===== src/rtl/mc_control.sv =====
// mc_control: Moore-style multi-cycle sequencer for a MIPS multi-cycle datapath.
// Runs one instruction at a time through FETCH/DECODE/execute/write-back
// states and drives the datapath enables, mux selects and ALU function code.
// It counts retired instructions and parks in a sticky ERR state on an
// unsupported opcode or an ALU fault.
//
// Optional feature macro: MC_CONTROL_MEM_READY_EN
//   When defined, adds input mem_ready. FETCH, MEM_RD and MEM_WR hold their
//   state until mem_ready=1.
//
// Ports:
//   clk, reset        rising-edge clock, synchronous active-high reset
//   op, func          IR[31:26] and IR[5:0]
//   alu_cond, alu_err ALU condition flag and ALU fault flag
//   mem_ready         (macro only) memory handshake, 1 = access complete
//   ir_write, pc_write, pc_cond, pc_inc, mem_write, reg_write  write enables
//   alu_src_a, alu_src_b, alu_op, pc_source, mdr_src, reg_dst, mem_to_reg
//                     datapath mux selects and ALU function code
//   state             current FSM state, for debug
//   error             sticky fault (state == ERR)
//   retired           completed-instruction count, wraps silently
//
// Handshake: with the macro, a memory state advances on a clock edge where
// mem_ready=1 and holds (outputs unchanged) on every edge where it is 0.
module mc_control #(
  parameter int         CNT_W  = 32,
  parameter logic [5:0] ADD_FN = 6'h20,
  parameter logic [5:0] SUB_FN = 6'h22
) (
  input  logic             clk,
  input  logic             reset,
  input  logic [5:0]       op,
  input  logic [5:0]       func,
  input  logic             alu_cond,
  input  logic             alu_err,
`ifdef MC_CONTROL_MEM_READY_EN
  input  logic             mem_ready,
`endif
  output logic             ir_write,
  output logic             pc_write,
  output logic             pc_cond,
  output logic             pc_inc,
  output logic             alu_src_a,
  output logic [1:0]       alu_src_b,
  output logic [5:0]       alu_op,
  output logic [1:0]       pc_source,
  output logic             mem_write,
  output logic             mdr_src,
  output logic             reg_write,
  output logic [1:0]       reg_dst,
  output logic [1:0]       mem_to_reg,
  output logic [3:0]       state,
  output logic             error,
  output logic [CNT_W-1:0] retired
);

  localparam logic [3:0] FETCH    = 4'd0;
  localparam logic [3:0] DECODE   = 4'd1;
  localparam logic [3:0] MEM_ADDR = 4'd2;
  localparam logic [3:0] MEM_RD   = 4'd3;
  localparam logic [3:0] MEM_WB   = 4'd4;
  localparam logic [3:0] MEM_WR   = 4'd5;
  localparam logic [3:0] R_EXE    = 4'd6;
  localparam logic [3:0] R_WB     = 4'd7;
  localparam logic [3:0] BRANCH   = 4'd8;
  localparam logic [3:0] JUMP     = 4'd9;
  localparam logic [3:0] ADDI_EXE = 4'd10;
  localparam logic [3:0] ADDI_WB  = 4'd11;
  localparam logic [3:0] JAL      = 4'd12;
  localparam logic [3:0] ERR      = 4'd15;

  logic [3:0] next_state;
  logic       mem_go;
  logic       retire;

  // alu_cond is combined with pc_cond outside this block.
  logic unused_alu_cond;
  assign unused_alu_cond = alu_cond;

`ifdef MC_CONTROL_MEM_READY_EN
  assign mem_go = mem_ready;
`else
  assign mem_go = 1'b1;
`endif

  always_comb begin
    next_state = state;
    case (state)
      FETCH:    if (mem_go) next_state = DECODE;
      DECODE: begin
        case (op)
          6'h00:        next_state = R_EXE;
          6'h23, 6'h2B: next_state = MEM_ADDR;
          6'h04:        next_state = BRANCH;
          6'h02:        next_state = JUMP;
          6'h03:        next_state = JAL;
          6'h08:        next_state = ADDI_EXE;
          default:      next_state = ERR;
        endcase
      end
      MEM_ADDR: next_state = alu_err ? ERR : ((op == 6'h23) ? MEM_RD : MEM_WR);
      MEM_RD:   if (mem_go) next_state = MEM_WB;
      MEM_WB:   next_state = FETCH;
      MEM_WR:   if (mem_go) next_state = FETCH;
      R_EXE:    next_state = alu_err ? ERR : R_WB;
      R_WB:     next_state = FETCH;
      BRANCH:   next_state = alu_err ? ERR : FETCH;
      JUMP:     next_state = FETCH;
      JAL:      next_state = FETCH;
      ADDI_EXE: next_state = alu_err ? ERR : ADDI_WB;
      ADDI_WB:  next_state = FETCH;
      default:  next_state = ERR;
    endcase
  end

  // Every path back to FETCH from a non-FETCH state completes an instruction;
  // a held FETCH and a faulting BRANCH are excluded by construction.
  assign retire = (state != FETCH) && (next_state == FETCH);

  always_ff @(posedge clk) begin
    if (reset) begin
      state   <= FETCH;
      retired <= '0;
    end else begin
      state <= next_state;
      if (retire) retired <= retired + {{(CNT_W-1){1'b0}}, 1'b1};
    end
  end

  always_comb begin
    ir_write   = 1'b0;
    pc_write   = 1'b0;
    pc_cond    = 1'b0;
    pc_inc     = 1'b0;
    alu_src_a  = 1'b0;
    alu_src_b  = 2'd0;
    alu_op     = 6'd0;
    pc_source  = 2'd0;
    mem_write  = 1'b0;
    mdr_src    = 1'b0;
    reg_write  = 1'b0;
    reg_dst    = 2'd0;
    mem_to_reg = 2'd0;
    case (state)
      FETCH: begin
        ir_write = 1'b1;
        pc_inc   = 1'b1;
      end
      DECODE: begin
        alu_src_b = 2'd3;
        alu_op    = ADD_FN;
      end
      MEM_ADDR, ADDI_EXE: begin
        alu_src_a = 1'b1;
        alu_src_b = 2'd2;
        alu_op    = ADD_FN;
      end
      MEM_WB: begin
        reg_write  = 1'b1;
        mem_to_reg = 2'd1;
      end
      MEM_WR: mem_write = 1'b1;
      R_EXE: begin
        alu_src_a = 1'b1;
        alu_op    = func;
      end
      R_WB: begin
        reg_write = 1'b1;
        reg_dst   = 2'd1;
      end
      BRANCH: begin
        alu_src_a = 1'b1;
        alu_op    = SUB_FN;
        pc_cond   = 1'b1;
        pc_source = 2'd1;
      end
      JUMP: begin
        pc_write  = 1'b1;
        pc_source = 2'd2;
      end
      JAL: begin
        pc_write   = 1'b1;
        pc_source  = 2'd2;
        mdr_src    = 1'b1;
        reg_write  = 1'b1;
        reg_dst    = 2'd2;
        mem_to_reg = 2'd1;
      end
      ADDI_WB: reg_write = 1'b1;
      default: ;
    endcase
    // A write in flight when reset rises is abandoned in that same cycle.
    if (reset) begin
      ir_write  = 1'b0;
      pc_write  = 1'b0;
      pc_cond   = 1'b0;
      pc_inc    = 1'b0;
      mem_write = 1'b0;
      reg_write = 1'b0;
    end
  end

  assign error = (state == ERR);

endmodule


===== config.mk =====
export PLATFORM = asap7
export DESIGN_NAME = mc_control
export DESIGN_NICKNAME = d
export VERILOG_FILES = /design/src/rtl/mc_control.sv
export SDC_FILE = /design/constraint.sdc
export NUM_CORES = 1
export LEC_CHECK = 0
export BUFFER_PORTS_ARGS = -buffer_cell BUFx2_ASAP7_75t_R
export CORE_ASPECT_RATIO = 2
export CORE_MARGIN = 2
export CORE_UTILIZATION = 55
export CORNER = WC
export DETAILED_ROUTE_END_ITERATION = 10
export PLACE_DENSITY = 0.82
export SYNTH_ARGS = -nofsm -noshare
export SYNTH_HDL_FRONTEND = slang
export SYNTH_SLANG_ARGS = --single-unit
export TNS_END_PERCENT = 5

===== constraint.sdc =====
# times in ps, capacitances in fF
create_clock -name clk -period 590 [get_ports clk]
set_input_delay 29.5 -clock clk [delete_from_list [all_inputs] [get_ports clk]]
set_output_delay 29.5 -clock clk [all_outputs]
set_load 2 [all_outputs]

# Word level (Yosys, flattened, before mapping)

Index checks and enable logic that the tools add are counted.

Register bits: 36

Add/subtract/negate cells: 1
Equality and inequality tests: 19
Muxes and demuxes: 24
Reduce and logical (&&, ||, !) cells: 13

Operators by type and width:

| kind                                                            | number |
|---|---|
| 32-bit by 1-bit adder with 32-bit output, second input constant | 1 |
| 4-bit one-hot mux with 8 select lines                           | 1 |
| 4-bit == test, second input constant                            | 6 |
| 4-bit one-hot mux with 6 select lines                           | 1 |
| 6-bit one-hot mux with 3 select lines                           | 1 |
| 4-bit by 3-bit == test with 1-bit output, second input constant | 4 |
| 1-bit 2-to-1 mux                                                | 13 |
| 6-bit by 2-bit == test with 1-bit output, second input constant | 2 |
| 6-bit == test, second input constant                            | 2 |
| 4-bit 2-to-1 mux                                                | 3 |
| 2-bit one-hot mux with 2 select lines                           | 3 |
| 4-bit by 2-bit == test with 1-bit output, second input constant | 2 |
| 4-bit zero test                                                 | 2 |
| 2-bit OR reduction                                              | 4 |
| 4-bit OR reduction                                              | 2 |
| 6-bit by 3-bit == test with 1-bit output, second input constant | 1 |
| 6-bit by 4-bit == test with 1-bit output, second input constant | 1 |
| 6-bit zero test                                                 | 1 |
| 3-bit 2-to-1 mux                                                | 2 |
| 6-bit OR reduction                                              | 1 |
| 4-bit by 1-bit == test with 1-bit output, second input constant | 1 |
| 4-bit nonzero test                                              | 1 |
| 3-bit OR reduction                                              | 1 |
| 1-bit logical AND                                               | 1 |

# Logic depth before layout (Yosys ltp)

Gate-level depths: netlist of the first run.

Depth after elaboration: 6
Gate-level depth with buffers: 9
Depth with buffers taken out: 7

# Worst setup path after synthesis of the first run

Ideal clock, no wire load.

Path kind: reg-to-reg
Start: register retired[0]
End: register retired[17]
Data arrival time: 513.0 ps
Path slack: 47.1 ps
Cell stages (with the launch flop): 10
Buffers on the path: 2
Clock period less this slack: 542.9 ps
Cells stage by stage: DFFHQNx1 > OR4x1 > OR2x2 > OR3x1 > BUFx6f > OR2x2 > BUFx3 > OR3x1 > OR4x1 > OAI21x1

Longest elaborated chain between the ends: 1

RTL lines:

| what                                     | RTL line | text |
|---|---|---|
| start, declared                          | 54       | `output logic [CNT_W-1:0] retired` |
| start signal, assigned                   | 126      | `if (retire) retired <= retired + {{(CNT_W-1){1'b0}}, 1'b1};` |
| 32-bit by 1-bit adder with 32-bit output | 126      |  |

Every way passes these cells.
A chain may end at the register's enable or synchronous reset.

# Worst setup path after layout of the first run

Start: register state[3]
End: register retired[8]

Longest elaborated chain between the ends: 5
Elaborated cells between the ends (all ways): 18

RTL lines:

| what                                                                      | RTL line | text |
|---|---|---|
| start, declared                                                           | 52       | `output logic [3:0] state,` |
| start signal, assigned                                                    | 125      | `state <= next_state;` |
| 4-bit == test or 4-bit by 3-bit == test with 1-bit output (tied branches) | 88       | `case (state)` |
| 6-bit OR reduction (no source line)                                       | n/a      |  |
| 4-bit one-hot mux with 8 select lines                                     | 88       |  |
| 4-bit zero test                                                           | 118      | `assign retire = (state != FETCH) && (next_state == FETCH);` |
| 1-bit logical AND (*)                                                     | 118      |  |

Mark *: on every way between the ends. The rest lies on a longest branch, timed or not.

==> summary.md, run 1 <==
| Metric | Value |
|---|---|
| Crit path max fanout | 15 |
| Row count | 43 |
| Combinational share of power | 52.0% |
| # DRC | 0 |
| NetSw | 0.0995 mW |
| Post-synth top area cell | DFFHQNx1 |
| Post-synth top cells | INVx1, DFFHQNx1, OR3x1, AND3x1, AO21x1 |
| Inst Count DP | 469 |
| GRT Total Usage | 6.80% |
| Synth warnings | 1 |
| Most common cell in the netlist | INVx1 |
| Max-Cap Viols | 0 |
| Finished Layout Cells | 477 |
| Final-report hold violation count | 0 |
| Ports | 75 |
| ANT cells | 0 |
| Die Area | 156 µm² |
| Compound-Gate Fraction of Synth Area | 24.2% |
| DR iter-0 viols | 67 |
| Final worst-path cycle share | 94.8% |
| Clock Tree Buf Depth | 2 |
| Outcome | finished, final reports clean |
| H-tree depth | 2 |
| DP Worst Slack | 35.3 ps |
| Worst rel slew slack | 41.4% |
| Worst setup path category | reg2reg |
| Filler cells | 392 |
| Fin worst setup slack | 30.8 ps |
| Clock transition at path regs | 34 ps |
| Xor/xnor cell area share of the yosys netlist | 0.840% |
| Post-CTS sizing | 0 |
| Core Area | 67.7 µm² |
| First-pass GRT wire length | 1410 µm |
| Sw Share | 41.8% |
| Wirelength per Cell | 1.84 µm |
| Worst Path Arrival | 623 ps |
| RePlAce Congestion | 0.566 |
| Clock buffer count from CTS | 5 |
| Largest net degree at the start of global routing | 24 |
| Gr ovfl total | 0 |
| Peak supply drop | 0.00328 V |
| Worst Tran Pin Value | 188 ps |
| Ranking of synthesized cells by area | DFFHQNx1, OR3x1, AND3x1 |
| P_leak | 591 nW |
| Register area share after synthesis | 27.5% |
| Clock power share | 18.8% |
| Fin Setup TNS | 0 ps |
| Mapped Area | 38.2 µm² |
| M4 Track Usage GR | 2.78% |
| Slew Viols, Final | 0 |
| Synth unique cells | 40 |
| Input/output buffers | 72 |
| RSZ-0062 raised after global routing | false |
| Pint | 0.138 mW |
| Area grow syn2layout | 18.2% |
| Antenna Nets Post-Route | 0 |
| Nets | 406 |
| Synthesized Nets | 342 |
| Hpwl dp | 715 µm |
| Clock latency on the worst-skew pair | 81 ps |
| Layout Skew | 5.52 ps |
| Yosys reg bits | 36 |
| Post-synthesis adder-cell area fraction | 0% |
| Setup violations, final | 0 |
| Worst EP required | 654 ps |
| CTS Sinks | 36 |
| DRT Pass-1 Iters | 4 |
| PD cells | 5270 mW/mm² |
| Post-CTS Setup Inserts | 0 |
| Max Freq | 1790 MHz |
| Ys async rst share | 0% |
| Sequential Power Share | 29.2% |
| Cts hold-fix bufs | 0 |
| Vias per cell | 6.60 |
| Largest family of logic cells by synthesized area | simple AND/OR/NAND/NOR gates |
| Top cell type's share of synthesized area | 27.5% |
| Syn Area/Cell | 0.117 µm² |
| M2 Resource Use GR | 11.0% |
| Clock root cell | BUFx4 |
| Number of global-route vias before repair | 3,030 |
| Post-synthesis cell count | 326 |
| Routed vias | 3,147 |
| CP startpoint kind | flip-flop |
| GRT M3 Usage | 16.4% |
| Initial Util | 56.4% |
| Final Critical Period | 559 ps |
| CP Capture Type | flip-flop |
| Layout cell share with drive strength beyond 1 | 39.1% |
| Hold crit path type | in2reg |
| GR peak layer | M3 |
| CTS tree | done |
| Simple-gate share of the synthesized area | 34.3% |
| Die height | 15.8 µm |
| Die Span X | 9.89 µm |
| Total Wirelength | 879 µm |
| Primary FF master, synth | DFFHQNx1 |
-- sequential cells by signal, indices dropped and copies added (netlist names) --
| register | count |
|---|---|
| retired | 32 |
| state | 4 |
-- cells by family after synthesis --
group	Yosys count
simple gates	136
compound gates	76
buf+inv	75
flops	36
xor+xnor	2
other cells	1
-- final cells by class --
class	count	area (µm²)	area share [%]
clock buffers	8	1.04	2.29
inverters	46	2.07	4.59
multi-input cells	214	22.6	50.1
flip-flops and latches	36	10.5	23.3
well taps	86	2.51	5.56
tie cells	1	0.0437	0.0969
repair buffers	86	6.34	14.1
-- power by group through the flow --
| stage | Combinational (mW) | Sequential [mW] | Clock (mW) |
|---|---|---|---|
| 6_report | 0.124 | 0.0694 | 0.0448 |
| 5_1_grt | 0.130 | 0.0697 | 0.0469 |
| 3_3_place_gp | 0.122 | 0.0716 | 0 |
| 2_1_floorplan | 0.107 | 0.0700 | 0 |
| 3_5_place_dp | 0.124 | 0.0716 | 0 |
| 4_1_cts | 0.124 | 0.0693 | 0.0449 |
-- cell usage in the layout (no fill, tap or decap), drive strengths merged, types with 6 or more instances in the layout --
cell type	synthesis	final
NAND2	8	8
AO21	22	22
DFFHQN	36	36
BUF	29	94
OA211	6	6
OA21	8	8
AND3	23	23
NOR2	18	18
OAI21	8	8
OR3	26	26
OR2	11	11
AND4	6	6
OR4	21	21
AOI21	15	15
INV	46	46
AND2	11	11
-- critical path, stage by stage (launching register included) --
cell and delay [ps]:
DFFHQNx1 115, BUFx2 66, AND4x2 81, AOI211x1 70, NAND3x1 43, BUFx2 72, OR5x2 58, AND3x1 36
-- path summary, 6_finish.rpt --
path | from | end | slack (ps) | cells after the start
max | state[3] | retired[8] | 31 | 7
min | reset | retired[23] | 33 | 4
max reg2reg | state[3] | retired[8] | 31 | 7
min reg2reg | retired[7] | retired[7] | 93 | 1
-- metrics by stage --
stage | hold WS [ps] | util, % | power, mW | instance area (µm²)
finish | 32.5 | 66.6 | 0.238 | 45.1
global route | 34.6 | 66.6 | 0.246 | 45.1
CTS | 32.7 | 66.6 | 0.238 | 45.1
detailed placement | 93.4 | 65.1 | 0.195 | 44.1
global placement | 88.6 | 65.1 | 0.194 | 44.1
floorplan | 42.2 | - | 0.177 | 38.2
-- layer usage --
layer	wire length (µm)	part of all wire (%)
M6	0	0
M7	0	0
M2	260	30
M3	508	58
M4	75	8.5
M5	35	4.0
Power figures use the tool's default switching activity.
==> run 2: changes to the inputs <==
Settings changed: SETUP_SLACK_MARGIN from default to 40.0.
==> summary.md, run 2 (synthesis results as in run 1) <==
| Metric | Value |
|---|---|
| Crit path cell chain | BUFx2 -> XNOR2x2 -> OA22x2 -> AOI221x1 -> AND3x2 -> BUFx2 -> AND5x1 -> NOR3x1 |
| Pwr Total | 0.243 mW |
| CP Capture Type | flip-flop |
| Peak supply drop | 0.00329 V |
| Die height | 15.8 µm |
| NetSw | 0.101 mW |
| R2R setup slack | 42 ps |
| Hpwl dp | 715 µm |
| Number of global-route vias before repair | 3,039 |
| First-pass GRT wire length | 1410 µm |
| Max reg flops | 32 |
| M3 routed WL | 507 µm |
| Antenna Nets Post-Route | 0 |
| CP startpoint kind | flip-flop |
| Filler cells | 391 |
| Slowest stage delay, CP | 113 ps |
| Pint | 0.141 mW |
| Wl on M2 | 258 µm |
| Slowest-stage cell, CP | DFFHQNx1 |
| Hold crit path type | in2reg |
| CTS Sinks | 36 |
| P_leak | 596 nW |
| Commonest non-fill, non-tap cells in the layout | BUFx2, INVx1, DFFHQNx1, OR3x1 |
| Final worst-path cycle share | 92.8% |
| Worst rel slew slack | 40.6% |
| Layout Skew | 5.60 ps |
| Wirelength per Cell | 1.83 µm |
| PD cells | 5350 mW/mm² |
| Worst Tran Pin Value | 190 ps |
| Vias per cell | 6.58 |
| Outcome | finished, final reports clean |
| Core Area | 67.7 µm² |
| DR iter-0 viols | 60 |
| Top cell family by delay on the critical path | simple AND/OR/NAND/NOR gates |
| # DRC | 0 |
| CTS tree | done |
| Ports | 75 |
| Critical Path Start | state[3] |
| Buffers & Inverters on Critical Path | 2 |
| Row count | 43 |
| Final-report hold violation count | 0 |
| Clock latency on the worst-skew pair | 82 ps |
| Reg2Reg Launch Point | state[3] |
| Combinational share of power | 52.9% |
| H-tree depth | 2 |
| Worst Path Arrival | 620 ps |
| Max Freq | 1830 MHz |
| R2R Path End | retired[29] |
| Worst EP required | 662 ps |
| Layout cell share with drive strength beyond 1 | 39.8% |
| Initial Util | 56.4% |
| Commonest non-fill, non-tap cell in the layout | BUFx2 |
| WL M4 | 76 µm |
| Routed vias | 3,159 |
| Critical path depth | 8 |
| ANT cells | 0 |
| RePlAce Congestion | 0.566 |
| Final Critical Period | 548 ps |
| Area grow syn2layout | 18.9% |
| Sw Share | 41.5% |
| Inst Count DP | 469 |
| Clock root cell | BUFx4 |
| Total Wirelength | 879 µm |
| Die Area | 156 µm² |
| Multi-input gate area | 22.6 µm² |
| Hold Slack | 31.3 ps |
| Fin Setup TNS | 0 ps |
| DP Worst Slack | 35.3 ps |
| GRT Total Usage | 6.82% |
| Most flop-heavy register | retired |
| Sequential Power Share | 28.7% |
| Largest net degree at the start of global routing | 24 |
| Gr ovfl total | 0 |
| Nets | 409 |
| Setup crit end | retired[29] |
| Worst setup path category | reg2reg |
| DRT Pass-1 Iters | 4 |
| Clock transition at path regs | 35 ps |
| RSZ-0062 raised after global routing | true |
| Finished Layout Cells | 480 |
| Reg2reg path depth | 8 |
| Clock Tree Buf Depth | 2 |
| Clock buffer count from CTS | 5 |
| Setup violations, final | 0 |
| Fin worst setup slack | 42.5 ps |
| Max-Cap Viols | 0 |
| Most used cell, CP | BUFx2 |
| Clock power share | 18.5% |
| Input/output buffers | 72 |
| Crit path max fanout | 9 |
| Slew Viols, Final | 0 |
| Largest regs | retired: 32 flops, state: 4 flops |
| Die Span X | 9.89 µm |
| Sequential cell area | 10.5 µm² |
run 2: how the worst min path moves through the flow:
stage          startpoint  slack (ps)  depth (start not counted)     endpoint
4_1_cts             reset          33                          4  retired[23]
5_1_grt             reset          35                          3  retired[15]
3_5_place_dp   retired[7]          93                          1   retired[7]
6_report            reset          31                          3  retired[15]
3_3_place_gp   retired[7]          89                          1   retired[7]
2_1_floorplan       reset          42                          2  retired[24]
run 2: power groups by stage:
stage | combinational [mW] | clock (mW) | sequential, mW
global placement | 0.122 | 0 | 0.0716
CTS | 0.127 | 0.0449 | 0.0693
global route | 0.134 | 0.0469 | 0.0698
finish | 0.128 | 0.0448 | 0.0696
detailed placement | 0.124 | 0 | 0.0716
floorplan | 0.107 | 0 | 0.0700
run 2: area by class of cell:
| type | count | share of cell area (%) |
|---|---|---|
| multi-input combinational | 214 | 49.9 |
| sequential | 36 | 23.2 |
| timing repair buffer | 89 | 14.5 |
| tap | 86 | 5.53 |
| inverter | 46 | 4.56 |
| clock buffer | 8 | 2.28 |
| tie | 1 | 0.0964 |
run 2: timing repair:
item	4_1_cts	5_1_grt
hold buffers	0	0
setup buffers	2	1
gates cloned	0	0
endpoints found under the setup margin	2	16
pin swaps	1	0
resized for setup	0	2
run 2: routing by layer:
layer	share of wire (%)	global-route usage, %	vias to the layer above
M1	-	-	1268
M2	29	11.0	1659
M3	58	16.4	183
M4	8.6	2.78	49
M5	4.1	2.45	0
M6	0	0	0
M7	0	0	-
run 2: worst min-delay path, delay by kind of cell:
family	cells	cell delay, ps
buf+inv	2	68
simple gates	1	39
run 2: metrics by stage:
stage	area (µm²)	utilization, %
2_1_floorplan	38.2	-
3_3_place_gp	44.1	65.1
3_5_place_dp	44.1	65.1
4_1_cts	45.3	66.9
5_1_grt	45.4	67.0
6_report	45.4	67.0
